File: src/rtl/mxint8_negate_arbiter_pkg.sv
// Shared MXINT8 block-format defaults used by the negate arbiter and its datapath.
package mxint8_negate_arbiter_pkg;
  localparam int MXINT8_BLOCK_SIZE_DEF    = 32;
  localparam int MXINT8_ELEMENT_WIDTH_DEF = 8;
  localparam int MXINT8_SCALE_WIDTH_DEF   = 8;
endpackage

File: src/rtl/mxint8_negate.sv
// Result register for one MXINT8 block: optional per-element negation, scale passed through.
module mxint8_negate
  import mxint8_negate_arbiter_pkg::*;
#(
  parameter int BLOCK_SIZE           = MXINT8_BLOCK_SIZE_DEF,
  parameter int MXINT8_ELEMENT_WIDTH = MXINT8_ELEMENT_WIDTH_DEF,
  parameter int MXINT8_SCALE_WIDTH   = MXINT8_SCALE_WIDTH_DEF
) (
  input  logic                            i_clk,
  input  logic                            i_rst,
  input  logic                            i_load,
  input  logic                            i_op,
  input  logic [MXINT8_SCALE_WIDTH-1:0]   i_scale,
  input  logic [MXINT8_ELEMENT_WIDTH-1:0] i_elements [BLOCK_SIZE],
  output logic [MXINT8_SCALE_WIDTH-1:0]   o_scale,
  output logic [MXINT8_ELEMENT_WIDTH-1:0] o_elements [BLOCK_SIZE]
);
  logic [MXINT8_SCALE_WIDTH-1:0]   scale_q;
  logic [MXINT8_ELEMENT_WIDTH-1:0] el_d [BLOCK_SIZE];
  logic [MXINT8_ELEMENT_WIDTH-1:0] el_q [BLOCK_SIZE];

  // Modular negation: the most negative code maps onto itself, no saturation.
  always_comb begin
    for (int i = 0; i < BLOCK_SIZE; i++)
      el_d[i] = i_op ? ('0 - i_elements[i]) : i_elements[i];
  end

  always_ff @(posedge i_clk) begin
    if (i_rst) begin
      scale_q <= '0;
      for (int i = 0; i < BLOCK_SIZE; i++) el_q[i] <= '0;
    end else if (i_load) begin
      scale_q <= i_scale;
      for (int i = 0; i < BLOCK_SIZE; i++) el_q[i] <= el_d[i];
    end
  end

  assign o_scale    = scale_q;
  assign o_elements = el_q;
endmodule

File: src/rtl/mxint8_negate_arbiter.sv
// Two-requester round-robin arbiter feeding a single-entry MXINT8 negate/pass-through stage.
module mxint8_negate_arbiter
  import mxint8_negate_arbiter_pkg::*;
#(
  parameter int BLOCK_SIZE           = MXINT8_BLOCK_SIZE_DEF,
  parameter int MXINT8_ELEMENT_WIDTH = MXINT8_ELEMENT_WIDTH_DEF,
  parameter int MXINT8_SCALE_WIDTH   = MXINT8_SCALE_WIDTH_DEF
) (
  input  logic                            i_clk,
  input  logic                            i_rst,
  input  logic                            i_req0_valid,
  output logic                            o_req0_ready,
  input  logic                            i_req0_op,
  input  logic [MXINT8_SCALE_WIDTH-1:0]   i_req0_scale,
  input  logic [MXINT8_ELEMENT_WIDTH-1:0] i_req0_elements [BLOCK_SIZE],
  input  logic                            i_req1_valid,
  output logic                            o_req1_ready,
  input  logic                            i_req1_op,
  input  logic [MXINT8_SCALE_WIDTH-1:0]   i_req1_scale,
  input  logic [MXINT8_ELEMENT_WIDTH-1:0] i_req1_elements [BLOCK_SIZE],
  output logic                            o_valid,
  input  logic                            i_ready,
  output logic [MXINT8_SCALE_WIDTH-1:0]   o_scale,
  output logic [MXINT8_ELEMENT_WIDTH-1:0] o_elements [BLOCK_SIZE],
  output logic                            o_id,
  output logic [15:0]                     o_blk_count
);
  typedef enum logic {EMPTY = 1'b0, FULL = 1'b1} state_e;

  state_e      state_q;
  logic        ptr_q;
  logic        id_q;
  logic [15:0] cnt_q;

  logic grant, slot_free, accept, deliver;
  logic sel_op;
  logic [MXINT8_SCALE_WIDTH-1:0]   sel_scale;
  logic [MXINT8_ELEMENT_WIDTH-1:0] sel_el [BLOCK_SIZE];

  // Grant depends only on valids and the pointer, never on payload.
  assign grant        = (i_req0_valid & i_req1_valid) ? ptr_q : i_req1_valid;
  assign slot_free    = (state_q == EMPTY) | i_ready;
  assign o_req0_ready = ~i_rst & slot_free & ~grant & i_req0_valid;
  assign o_req1_ready = ~i_rst & slot_free &  grant & i_req1_valid;
  assign accept       = o_req0_ready | o_req1_ready;
  assign deliver      = (state_q == FULL) & i_ready;

  always_comb begin
    sel_op    = grant ? i_req1_op    : i_req0_op;
    sel_scale = grant ? i_req1_scale : i_req0_scale;
    for (int i = 0; i < BLOCK_SIZE; i++)
      sel_el[i] = grant ? i_req1_elements[i] : i_req0_elements[i];
  end

  always_ff @(posedge i_clk) begin
    if (i_rst) begin
      state_q <= EMPTY;
      ptr_q   <= 1'b0;
      id_q    <= 1'b0;
      cnt_q   <= '0;
    end else begin
      if (deliver) cnt_q <= cnt_q + 16'd1;
      // A same-cycle accept refills the slot being drained, so no bubble.
      if (accept) begin
        state_q <= FULL;
        id_q    <= grant;
        ptr_q   <= ~grant;
      end else if (deliver) begin
        state_q <= EMPTY;
      end
    end
  end

  mxint8_negate #(
    .BLOCK_SIZE          (BLOCK_SIZE),
    .MXINT8_ELEMENT_WIDTH(MXINT8_ELEMENT_WIDTH),
    .MXINT8_SCALE_WIDTH  (MXINT8_SCALE_WIDTH)
  ) u_negate (
    .i_clk     (i_clk),
    .i_rst     (i_rst),
    .i_load    (accept),
    .i_op      (sel_op),
    .i_scale   (sel_scale),
    .i_elements(sel_el),
    .o_scale   (o_scale),
    .o_elements(o_elements)
  );

  assign o_valid     = (state_q == FULL);
  assign o_id        = id_q;
  assign o_blk_count = cnt_q;
endmodule

File: config.mk
export PLATFORM = ihp-sg13g2
export DESIGN_NAME = mxint8_negate_arbiter
export DESIGN_NICKNAME = d
export VERILOG_FILES = /design/src/rtl/mxint8_negate_arbiter_pkg.sv /design/src/rtl/mxint8_negate.sv /design/src/rtl/mxint8_negate_arbiter.sv
export SDC_FILE = /design/constraint.sdc
export NUM_CORES = 1
export LEC_CHECK = 0
export BUFFER_PORTS_ARGS = -buffer_cell sg13g2_buf_2
export CAP_MARGIN = 20
export CORE_MARGIN = 24
export CORE_UTILIZATION = 44
export CTS_CLUSTER_SIZE = 4
export DETAILED_ROUTE_END_ITERATION = 6
export PLACE_DENSITY = 0.76
export SKIP_CTS_REPAIR_TIMING = 1
export SLEW_MARGIN = 10
export SYNTH_ARGS = -nofsm -noshare
export SYNTH_HDL_FRONTEND = slang
export SYNTH_SLANG_ARGS = --single-unit
File: constraint.sdc
create_clock -name i_clk -period 2.2 [get_ports i_clk]
set_input_delay 0.11 -clock i_clk [delete_from_list [all_inputs] [get_ports i_clk]]
set_output_delay 0.11 -clock i_clk [all_outputs]
set_load 0.05 [all_outputs]
; Word-level counts from Yosys, hierarchy flattened
; Cells that the tools add are included.
[classes]
n_mux = 69
bitwise = 12
reduce_logical = 1
add_sub_neg = 33
[op_table]
columns = op, count
row1 = $mux W8, 65
row2 = $sub A1 B8 Y8 const A, 32
row3 = $add A16 B1 Y16 const B, 1
row4 = $and A1 B1 Y1, 7
row5 = $mux W1, 4
row6 = $not A1 Y1, 3
row7 = $or A1 B1 Y1, 2
row8 = $reduce_bool A2 Y1, 1
[totals]
register_bits = 283

; Depth between registers and ports, before layout
; Gate-level depths: netlist of the first run.
[depth]
depth_word = 7
ltp_mapped = 11
ltp_nobuf = 5

; Cells and area by module
; From an unflattened synthesis of the first run, not the netlist that was laid out.
[hier_totals]
cells_unflattened = 1991
hier_area_um2 = 33940.2
[by_module_without_submodules]
columns = module, cells_per_inst, seq_area_each_um2, area_per_inst_um2, n_inst
row1 = mxint8_negate, 1587, 12933.0, 26628.1, 1
row2 = mxint8_negate_arbiter, 404, 930.8, 7312.0, 1

; Least setup slack after synthesis of the first run
; No wires, ideal clock.
[synth_timing]
path_type = register to register
start = reg state_q (netlist: o_valid)
end = reg cnt_q[15] (netlist: o_blk_count[15])
setup_ns = 0.122
stages_incl_launch_ff = 9
t_arrival_ns = 1.243
period_less_slack_ns = 1.365
slack_ns = 0.835
cell_sequence = dfrbpq_1 buf_4 nand4_1 buf_2 nor4_2 buf_4 nand4_1 xor2_1 nor2_1
[synth_between]
elab_chain_cells = 1
[synth_lines]
columns = element, line_no
row1 = start: declaration, mxint8_negate_arbiter.sv:30  ; state_e state_q;
row2 = start signal: assignment, mxint8_negate_arbiter.sv:57  ; state_q <= EMPTY;
row3 = start signal: assignment, mxint8_negate_arbiter.sv:65  ; state_q <= FULL;
row4 = start signal: assignment, mxint8_negate_arbiter.sv:69  ; state_q <= EMPTY;
row5 = $and A1 B1 Y1, mxint8_negate_arbiter.sv:46  ; assign deliver = (state_q == FULL) & i_ready;
row6 = end signal: assignment, mxint8_negate_arbiter.sv:62  ; if (deliver) cnt_q <= cnt_q + 16'd1;
row7 = end: declaration, mxint8_negate_arbiter.sv:33  ; logic [15:0] cnt_q;
; Every way passes these cells.
; A chain may end at the register's enable or synchronous reset.

; Worst setup path in the final report of the first run
[layout_timing]
start = in i_req0_valid
end = reg u_negate.el_q (netlist bit u_negate.o_elements[71])
[layout_between]
elab_chain_cells = 6
[layout_lines]
columns = element, line_no
row1 = start: declaration, mxint8_negate_arbiter.sv:11  ; input logic i_req0_valid,
row2 = branches (longest 6 deep; another with $sub A1 B8 Y8), -
row3 = end: declaration, mxint8_negate.sv:20  ; logic [MXINT8_ELEMENT_WIDTH-1:0] el_q [BLOCK_SIZE];
; Parallel ways; which one is timed is not known.

==> summary.md, run 1 <==
| Metric | Value |
|---|---|
| Fraction of layout cells with a size suffix above 1 | 21.85% |
| Pin count of the biggest net entering global routing | 17 |
| Top cell by count, worst path | buf_1 |
| Clk Latency, worst-skew pair | 350 ps |
| Simple-gate portion of the synthesized area | 27.29% |
| Boundary Pins | 819 |
| Max_slew headroom | 76.14% |
| Seq/Total Area, Yosys | 32.48% |
| N_taps | 0 |
| Antenna cells | 0 |
| WS Path Type | primary input to flop |
| CP required | 2420 ps |
| Die Wd | 359.5 um |
| GPL Wtd Cong | 0.6913 |
| Critical Path Fanout Max | 8 |
| Buf/Inv on CP | 6 |
| Post-synth cell types | 37 |
| Final count of negative-setup-slack endpoints | 0 |
| Crit path cell chain | dlygate4sd3_1 > buf_2 > nor2b_2 > o21ai_1 > buf_1 > nand2_2 > buf_1 > buf_1 > a221oi_1 > dlygate4sd3_1 > nand3b_1 |
| Clk sinks | 283 |
| Hold Vio Cnt, Final | 0 |
| CTS tree | done |
| Period utilization | 99.74% |
| WL Metal4 | 17,170 um |
| Power per cell area | 358.3 nW/um^2 |
| Detail Placement HPWL | 147,200 um |
| Initial antenna violation count | 1 |
| Skew final | 24.03 ps |
| Metal3 wire length | 86,260 um |
| Violated checks | fanout limit |
| FMAX | 0.4557 GHz |
| Max Slew Vio Count | 0 |
| Aggregate global routing overflow | 0 |
| RSZ-0062 raised after global routing | false |
| Critical path arrival | 2420 ps |
| Flops & latches, synth | 283 |
| Htree depth | 4 |
| Setup TNS Final | 0 ps |
| DRT Wirelength | 177,500 um |
| Max-fanout violation count | 1 |
| Worst setup EP type | flop |
| Finished Layout Cells | 4,443 |
| Metal2 Wirelength | 71,240 um |
| Detailed Routing Iterations Pass 1 | 6 |
| Core ar. | 95,230 um^2 |
| Nets | 4,970 |
| Max-cap viol count | 0 |
| Max Buffers Root-to-Sink | 3 |
| CP startpoint kind | primary input |
| Worst path slowest cell | dlygate4sd3_1 |
| Vias in the first global route | 27,970 |
| DRC | 0 |
| Multiplexer share of the synthesized area | 4.081% |
| Die Y | 359.5 um |
| DR WL/cell | 39.95 um |
| CTS root buffer | buf_16 |
| Core Util, Final | 61.15% |
| Largest family of logic cells by synthesized area | simple AND/OR/NAND/NOR gates |
| First-pass GRT wire length | 234,900 um |
| Iter 0 DRT Violations | 3,312 |
| YS warnings | 1 |
| VDD IR-drop max | 9.403 mV |
| Most used DFF post-synth | dfrbpq_1 |
| Run status | finished, violations left |
| Antenna-violating nets left | 0 |
| Mapped cell area | 42,690 um^2 |
| Vias per cell | 6.869 |
| Clock-pin slew on the worst setup and hold paths | 20 ps |
| Min Tclk post-route | 2194 ps |
| Row count | 81 |
| Syn-to-layout area delta | 36.41% |
| Number of fill cells in the layout | 4,990 |
| All-Layer GR Usage | 16.61% |
| Total number of vias | 30,520 |
| CTS Buf Count | 88 |
| Area fraction in compound gates after synthesis | 21.00% |
| Initial Util | 44.82% |
| CP peak stage delay | 420 ps |
| Port-buffer cells | 818 |
| Pleak | 2734 nW |
| XOR/XNOR share of the synthesized area | 5.951% |
| Placed Cells incl. Taps | 4,236 |
| Area of the die | 129,200 um^2 |
| Worst Tran Pin Value | 598.2 ps |
| Min-Delay Path Class | primary input to flop |
| Syn Inst Count | 3,022 |
| Post-synthesis average cell area | 14.13 um^2 |
| Crit path max-delay family | buffers and inverters |
[power by group]
part	internal, mW	total [mW]	switching, mW
clock network	6.37	8.77	2.40
logic	1.51	4.26	2.76
registers	7.60	7.82	0.228
[synth_stat cells (all sizes together) (35+ instances only)]
| cell type | n | area share (%) |
|---|---|---|
| nor4 | 95 | 2.4 |
| xnor2 | 99 | 3.4 |
| nand3 | 231 | 4.9 |
| a221oi | 161 | 5.5 |
| nor3 | 71 | 1.5 |
| a22oi | 72 | 1.8 |
| a21oi | 265 | 5.6 |
| xor2 | 76 | 2.6 |
| dfrbpq | 283 | 32 |
| and3 | 98 | 2.9 |
| nor2 | 54 | 0.93 |
| inv | 69 | 0.88 |
| a21o | 63 | 1.9 |
| buf | 327 | 8.3 |
| mux2 | 96 | 4.1 |
| nand2 | 367 | 6.2 |
| nand4 | 35 | 0.89 |
| o21ai | 291 | 6.2 |
| or3 | 162 | 4.8 |
[path summary, 6_finish.rpt]
path	start	end	slack, ps	cells after the start
worst max-delay path	i_req0_valid	u_negate.o_elements[71]	6	11
worst min-delay path	i_req0_elements[143]	u_negate.o_elements[143]	60	4
worst max register to register	ptr_q	u_negate.o_elements[71]	130	9
worst min register to register	u_negate.o_elements[157]	u_negate.o_elements[157]	280	2
[flip-flops by register name (all words and copies together), names as in the netlist]
signal	count
u_negate.o_scale	8
o_valid	1
o_blk_count	16
u_negate.o_elements	256
ptr_q	1
o_id	1
[cells by family after synthesis]
group / Yosys count
XOR/XNOR: 175
other: 1
multiplexers: 96
flip-flops: 283
buffers and inverters: 396
AO/OA/AOI/OAI: 852
AND/OR/NAND/NOR: 1219
[cell usage in the layout, fill, tap and decap left out, drive strengths merged]
master	n
or2	33
mux2	96
nand2b	34
a221oi	161
or3	162
nand4	35
nand2	367
tiehi	283
and3	98
buf	1356
a21oi	265
dfrbpq	283
xnor2	99
and4	4
and2	2
nand3b	31
nor2	54
nand3	231
nor2b	2
o21ai	291
inv	70
a21o	63
dlygate4sd3	109
xor2	76
a22oi	72
nor3	71
nor4	95
[per-layer routing]
layer   share of wire [%]  GRT usage, %  up-vias
Metal1                  -             -    13800
Metal2                 40         35.33    14180
Metal3                 49         29.72     2357
Metal4                9.7         1.347      178
Metal5                1.6        0.5566        -
[cell type report]
cell class / count / area [um^2] / area share (%)
multi-input combinational: 2342 / 24900 / 42.75
sequential: 283 / 13860 / 23.81
timing repair buffer: 1368 / 12640 / 21.70
clock buffer: 97 / 4400 / 7.556
tie: 283 / 2054 / 3.527
inverter: 69 / 377.4 / 0.6481
clock inverter: 1 / 5.443 / 0.009348
[worst reg2reg max path: cells and delay by family, from the launching register on]
kind | cells | stage delay (ps)
buffers and inverters | 4 | 1060
and+or+nand+nor | 3 | 380
AOI/OAI and AO/OA | 2 | 350
DFF | 1 | 180
[through the flow]
stage                     hold slack [ps]  setup slack [ps]  power, mW  area (um^2)
after floorplan                     215.8             834.8      10.32        44730
after global placement              271.6             364.0      11.78        52050
after detailed placement            274.9             256.2      11.83        52050
after CTS                          -105.1             196.1      20.57        56450
after global routing              -0.1229             9.726      21.38        58230
final                               58.09             5.769      20.86        58230
Power figures use the tool's default switching activity.
==> run 2: changes to the inputs <==
--- a/config.mk
+++ b/config.mk
@@ -5,13 +5,14 @@
 export SDC_FILE = /design/constraint.sdc
 export NUM_CORES = 1
 export LEC_CHECK = 0
+export ABC_AREA = 1
 export BUFFER_PORTS_ARGS = -buffer_cell sg13g2_buf_2
-export CAP_MARGIN = 20
+export CAP_MARGIN = 25
 export CORE_MARGIN = 24
-export CORE_UTILIZATION = 44
+export CORE_UTILIZATION = 30
 export CTS_CLUSTER_SIZE = 4
 export DETAILED_ROUTE_END_ITERATION = 6
-export PLACE_DENSITY = 0.76
+export PLACE_DENSITY = 0.6
 export SKIP_CTS_REPAIR_TIMING = 1
 export SLEW_MARGIN = 10
 export SYNTH_ARGS = -nofsm -noshare
==> run 2 against run 1 <==
The run still ends with fanout limit unresolved. Non-clock buffer count shrank 216. First-iteration DRC count shrank 70%. Via count shrank 34%. Critical path type unchanged. Count of clock-buffer cells in the layout is the same. Critical path depth grew 6. Sequential power shrank 0.8%. Cell count shrank 16%. Utilization shrank 17 points.
==> summary.md, run 2 <==
| Metric | Value |
|---|---|
| Fraction of layout cells with a size suffix above 1 | 26.64% (was 21.85%) |
| FMAX | 0.4997 GHz (was 0.4557 GHz) |
| DRC | 0 (unchanged) |
| Boundary Pins | 819 (unchanged) |
| Final count of negative-setup-slack endpoints | 0 (unchanged) |
| Clk Latency, worst-skew pair | 330 ps (was 350 ps) |
| Max-fanout violation count | 1 (unchanged) |
| Initial Util | 30.53% (was 44.82%) |
| Die Wd | 378.5 um (was 359.5 um) |
| GPL Wtd Cong | 0.6415 (was 0.6913) |
| Power per cell area | 421.9 nW/um^2 (was 358.3 nW/um^2) |
| Commonest non-fill, non-tap cells in the layout | buf_2 (849), o21ai_1 (546), a21oi_1 (300), dfrbpq_1 (283), tiehi (283) (was buf_2 (854), buf_1 (393), nand2_1 (366), o21ai_1 (291)) |
| N_taps | 0 (unchanged) |
| Syn-to-layout area delta | 45.93% (was 36.41%) |
| Most used DFF post-synth | dfrbpq_1 (unchanged) |
| Area of the die | 143,300 um^2 (was 129,200 um^2) |
| Core ar. | 107,400 um^2 (was 95,230 um^2) |
| Max_slew headroom | 83.59% (was 76.14%) |
| Violated checks | fanout limit (unchanged) |
| CP startpoint kind | primary input (unchanged) |
| CTS root buffer | buf_16 (unchanged) |
| Post-synthesis average cell area | 13.88 um^2 (was 14.13 um^2) |
| Placed Cells incl. Taps | 3,598 (was 4,236) |
| Run status | finished, violations left (unchanged) |
| Antenna-violating nets left | 0 (unchanged) |
| Worst setup EP type | flop (unchanged) |
| Setup TNS Final | 0 ps (unchanged) |
| Max Slew Vio Count | 0 (unchanged) |
| Min-Delay Path Class | primary input to flop (unchanged) |
| Vias in the first global route | 20,110 (was 27,970) |
| Mapped cell area | 32,780 um^2 (was 42,690 um^2) |
| Total number of vias | 20,110 (was 30,520) |
| Detail Placement HPWL | 98,660 um (was 147,200 um) |
| DRT Wirelength | 115,800 um (was 177,500 um) |
| DR WL/cell | 31.16 um (was 39.95 um) |
| Max-cap viol count | 0 (unchanged) |
| Pleak | 4037 nW (was 2734 nW) |
| Critical path arrival | 2200 ps (was 2420 ps) |
| Seq/Total Area, Yosys | 42.30% (was 32.48%) |
| Aggregate global routing overflow | 0 (unchanged) |
| Period utilization | 90.95% (was 99.74%) |
| Post-synth cell types | 26 (was 37) |
| Min Tclk post-route | 2001 ps (was 2194 ps) |
| First-pass GRT wire length | 159,400 um (was 234,900 um) |
| DP Worst Slack | 178.2 ps (was 256.2 ps) |
| Die Y | 378.5 um (was 359.5 um) |
| Most instantiated cells after synthesis | o21ai_1 (546), a21oi_1 (301), dfrbpq_1 (283), nand2b_1 (194), nand2_1 (179) (was nand2_1 (366), o21ai_1 (291), dfrbpq_1 (283), a21oi_1 (265), nand3_1 (231)) |
| RSZ-0062 raised after global routing | false (unchanged) |
| Hold Vio Cnt, Final | 0 (unchanged) |
| Cell taking the most area after synthesis | dfrbpq_1 (unchanged) |
| Count leader, synth | o21ai_1 (was nand2_1) |
| Iter 0 DRT Violations | 990 (was 3,312) |
| Skew final | 7.333 ps (was 24.03 ps) |
| Detailed Routing Iterations Pass 1 | 5 (was 6) |
| Max Buffers Root-to-Sink | 3 (unchanged) |
| Critical Path Fanout Max | 8 (unchanged) |
| CTS Buf Count | 88 (unchanged) |
| VDD IR-drop max | 7.927 mV (was 9.403 mV) |
| YS warnings | 1 (unchanged) |
| WS Path Type | primary input to flop (unchanged) |
| CTS tree | done (unchanged) |
| Port-buffer cells | 818 (unchanged) |
| Total power | 20.18 mW (was 20.86 mW) |
| Clk sinks | 283 (unchanged) |
| Max reg flops | 256 (unchanged) |
| Pin count of the biggest net entering global routing | 17 (unchanged) |
| Finished Layout Cells | 3,716 (was 4,443) |
| Antenna cells | 0 (unchanged) |
| Flops & latches, synth | 283 (unchanged) |
| Htree depth | 4 (unchanged) |
| Nets | 4,243 (was 4,970) |
| Clock-pin slew on the worst setup and hold paths | 20 ps (about the same) |
| Row count | 86 (was 81) |
| Initial antenna violation count | 0 (was 1) |
| CP required | 2390 ps (was 2420 ps) |
| All-Layer GR Usage | 10.09% (was 16.61%) |
| Vias per cell | 5.412 (was 6.869) |
| Worst Tran Pin Value | 411.5 ps (was 598.2 ps) |
| Syn Inst Count | 2,362 (was 3,022) |
| Share of the synthesized area in the top cell type | 42.30% (was 32.48%) |
| Worst setup margin | 199.0 ps (was 5.769 ps) |
| Commonest non-fill, non-tap cell in the layout | buf_2 (unchanged) |
| Top post-synthesis cells by area | dfrbpq_1 (42%), o21ai_1 (15%), a21oi_1 (8.3%) (was dfrbpq_1 (32%), nand2_1 (6.2%), o21ai_1 (6.2%)) |
[run 2: cell types whose count changed after synthesis, moves of 60 or more]
cell	delta
nand3_1	-196
and3_1	-98
a221oi_1	-161
buf_2	-60
o21ai_1	+255
nand2_1	-187
nand2b_1	+162
mux2_1	-96
inv_1	+106
or3_1	-162
nor4_1	-94
nor2_1	+121
[run 2: path summary, 6_finish.rpt]
check	from	endpoint	slack, ps	cells past startpoint
max reg2reg	ptr_q	u_negate.o_elements[238]	240	16
max	i_req0_valid	u_negate.o_elements[238]	200	17
min reg2reg	u_negate.o_elements[112]	u_negate.o_elements[112]	280	2
min	i_req1_elements[15]	u_negate.o_elements[15]	50	4
[run 2: critical path: stages]
cell           delay, ps
dlygate4sd3_1        370
buf_2                 90
nand2_1               50
nand2_2               70
buf_8                110
buf_8                 80
buf_1                110
buf_1                130
buf_2                120
nand2_1               50
o21ai_1              120
nor2_1               140
nand3_1              170
nor3_1               170
nor2_1                70
xor2_1               120
a21oi_1               90
[run 2: final cells by class]
class	count	area, um^2
inverters	174	947.1
tie cells	283	2054
clock inverters	1	5.443
flip-flops and latches	283	13860
multi-input cells	1726	16180
fillers	6687	59520
clock buffers	97	4400
repair buffers	1152	10380
[run 2: cell families after synthesis]
kind of cell / after synthesis / share of synthesized area [%]
buffers and inverters: 352 / 8.409
other: 1 / 0.02214
xor gates and xnor gates: 160 / 7.086
DFF: 283 / 42.30
and+or+nand+nor: 649 / 16.25
AOI/OAI and AO/OA: 917 / 25.94
[run 2: report_power, final]
group | internal, mW | switching, mW
registers | 7.59 | 0.171
clock network | 6.37 | 2.30
logic | 1.27 | 2.47
total | 15.2 | 4.95
[run 2: layer usage]
layer | share of wire [%] | wire (um) | GRT usage [%]
Metal5 | 0.0043 | 5 | 0
Metal3 | 46 | 53820 | 17.22
Metal2 | 51 | 59030 | 23.70
Metal4 | 2.5 | 2930 | 0
[run 2: through the flow]
step	hold slack, ps	area, um^2	utilization (%)
final	51.02	47830	44.56
after global placement	274.0	43080	40.13
after floorplan	224.5	34820	-
after CTS	-90.46	47500	44.25
after global routing	3.672	47830	44.56
after detailed placement	278.8	43090	40.14
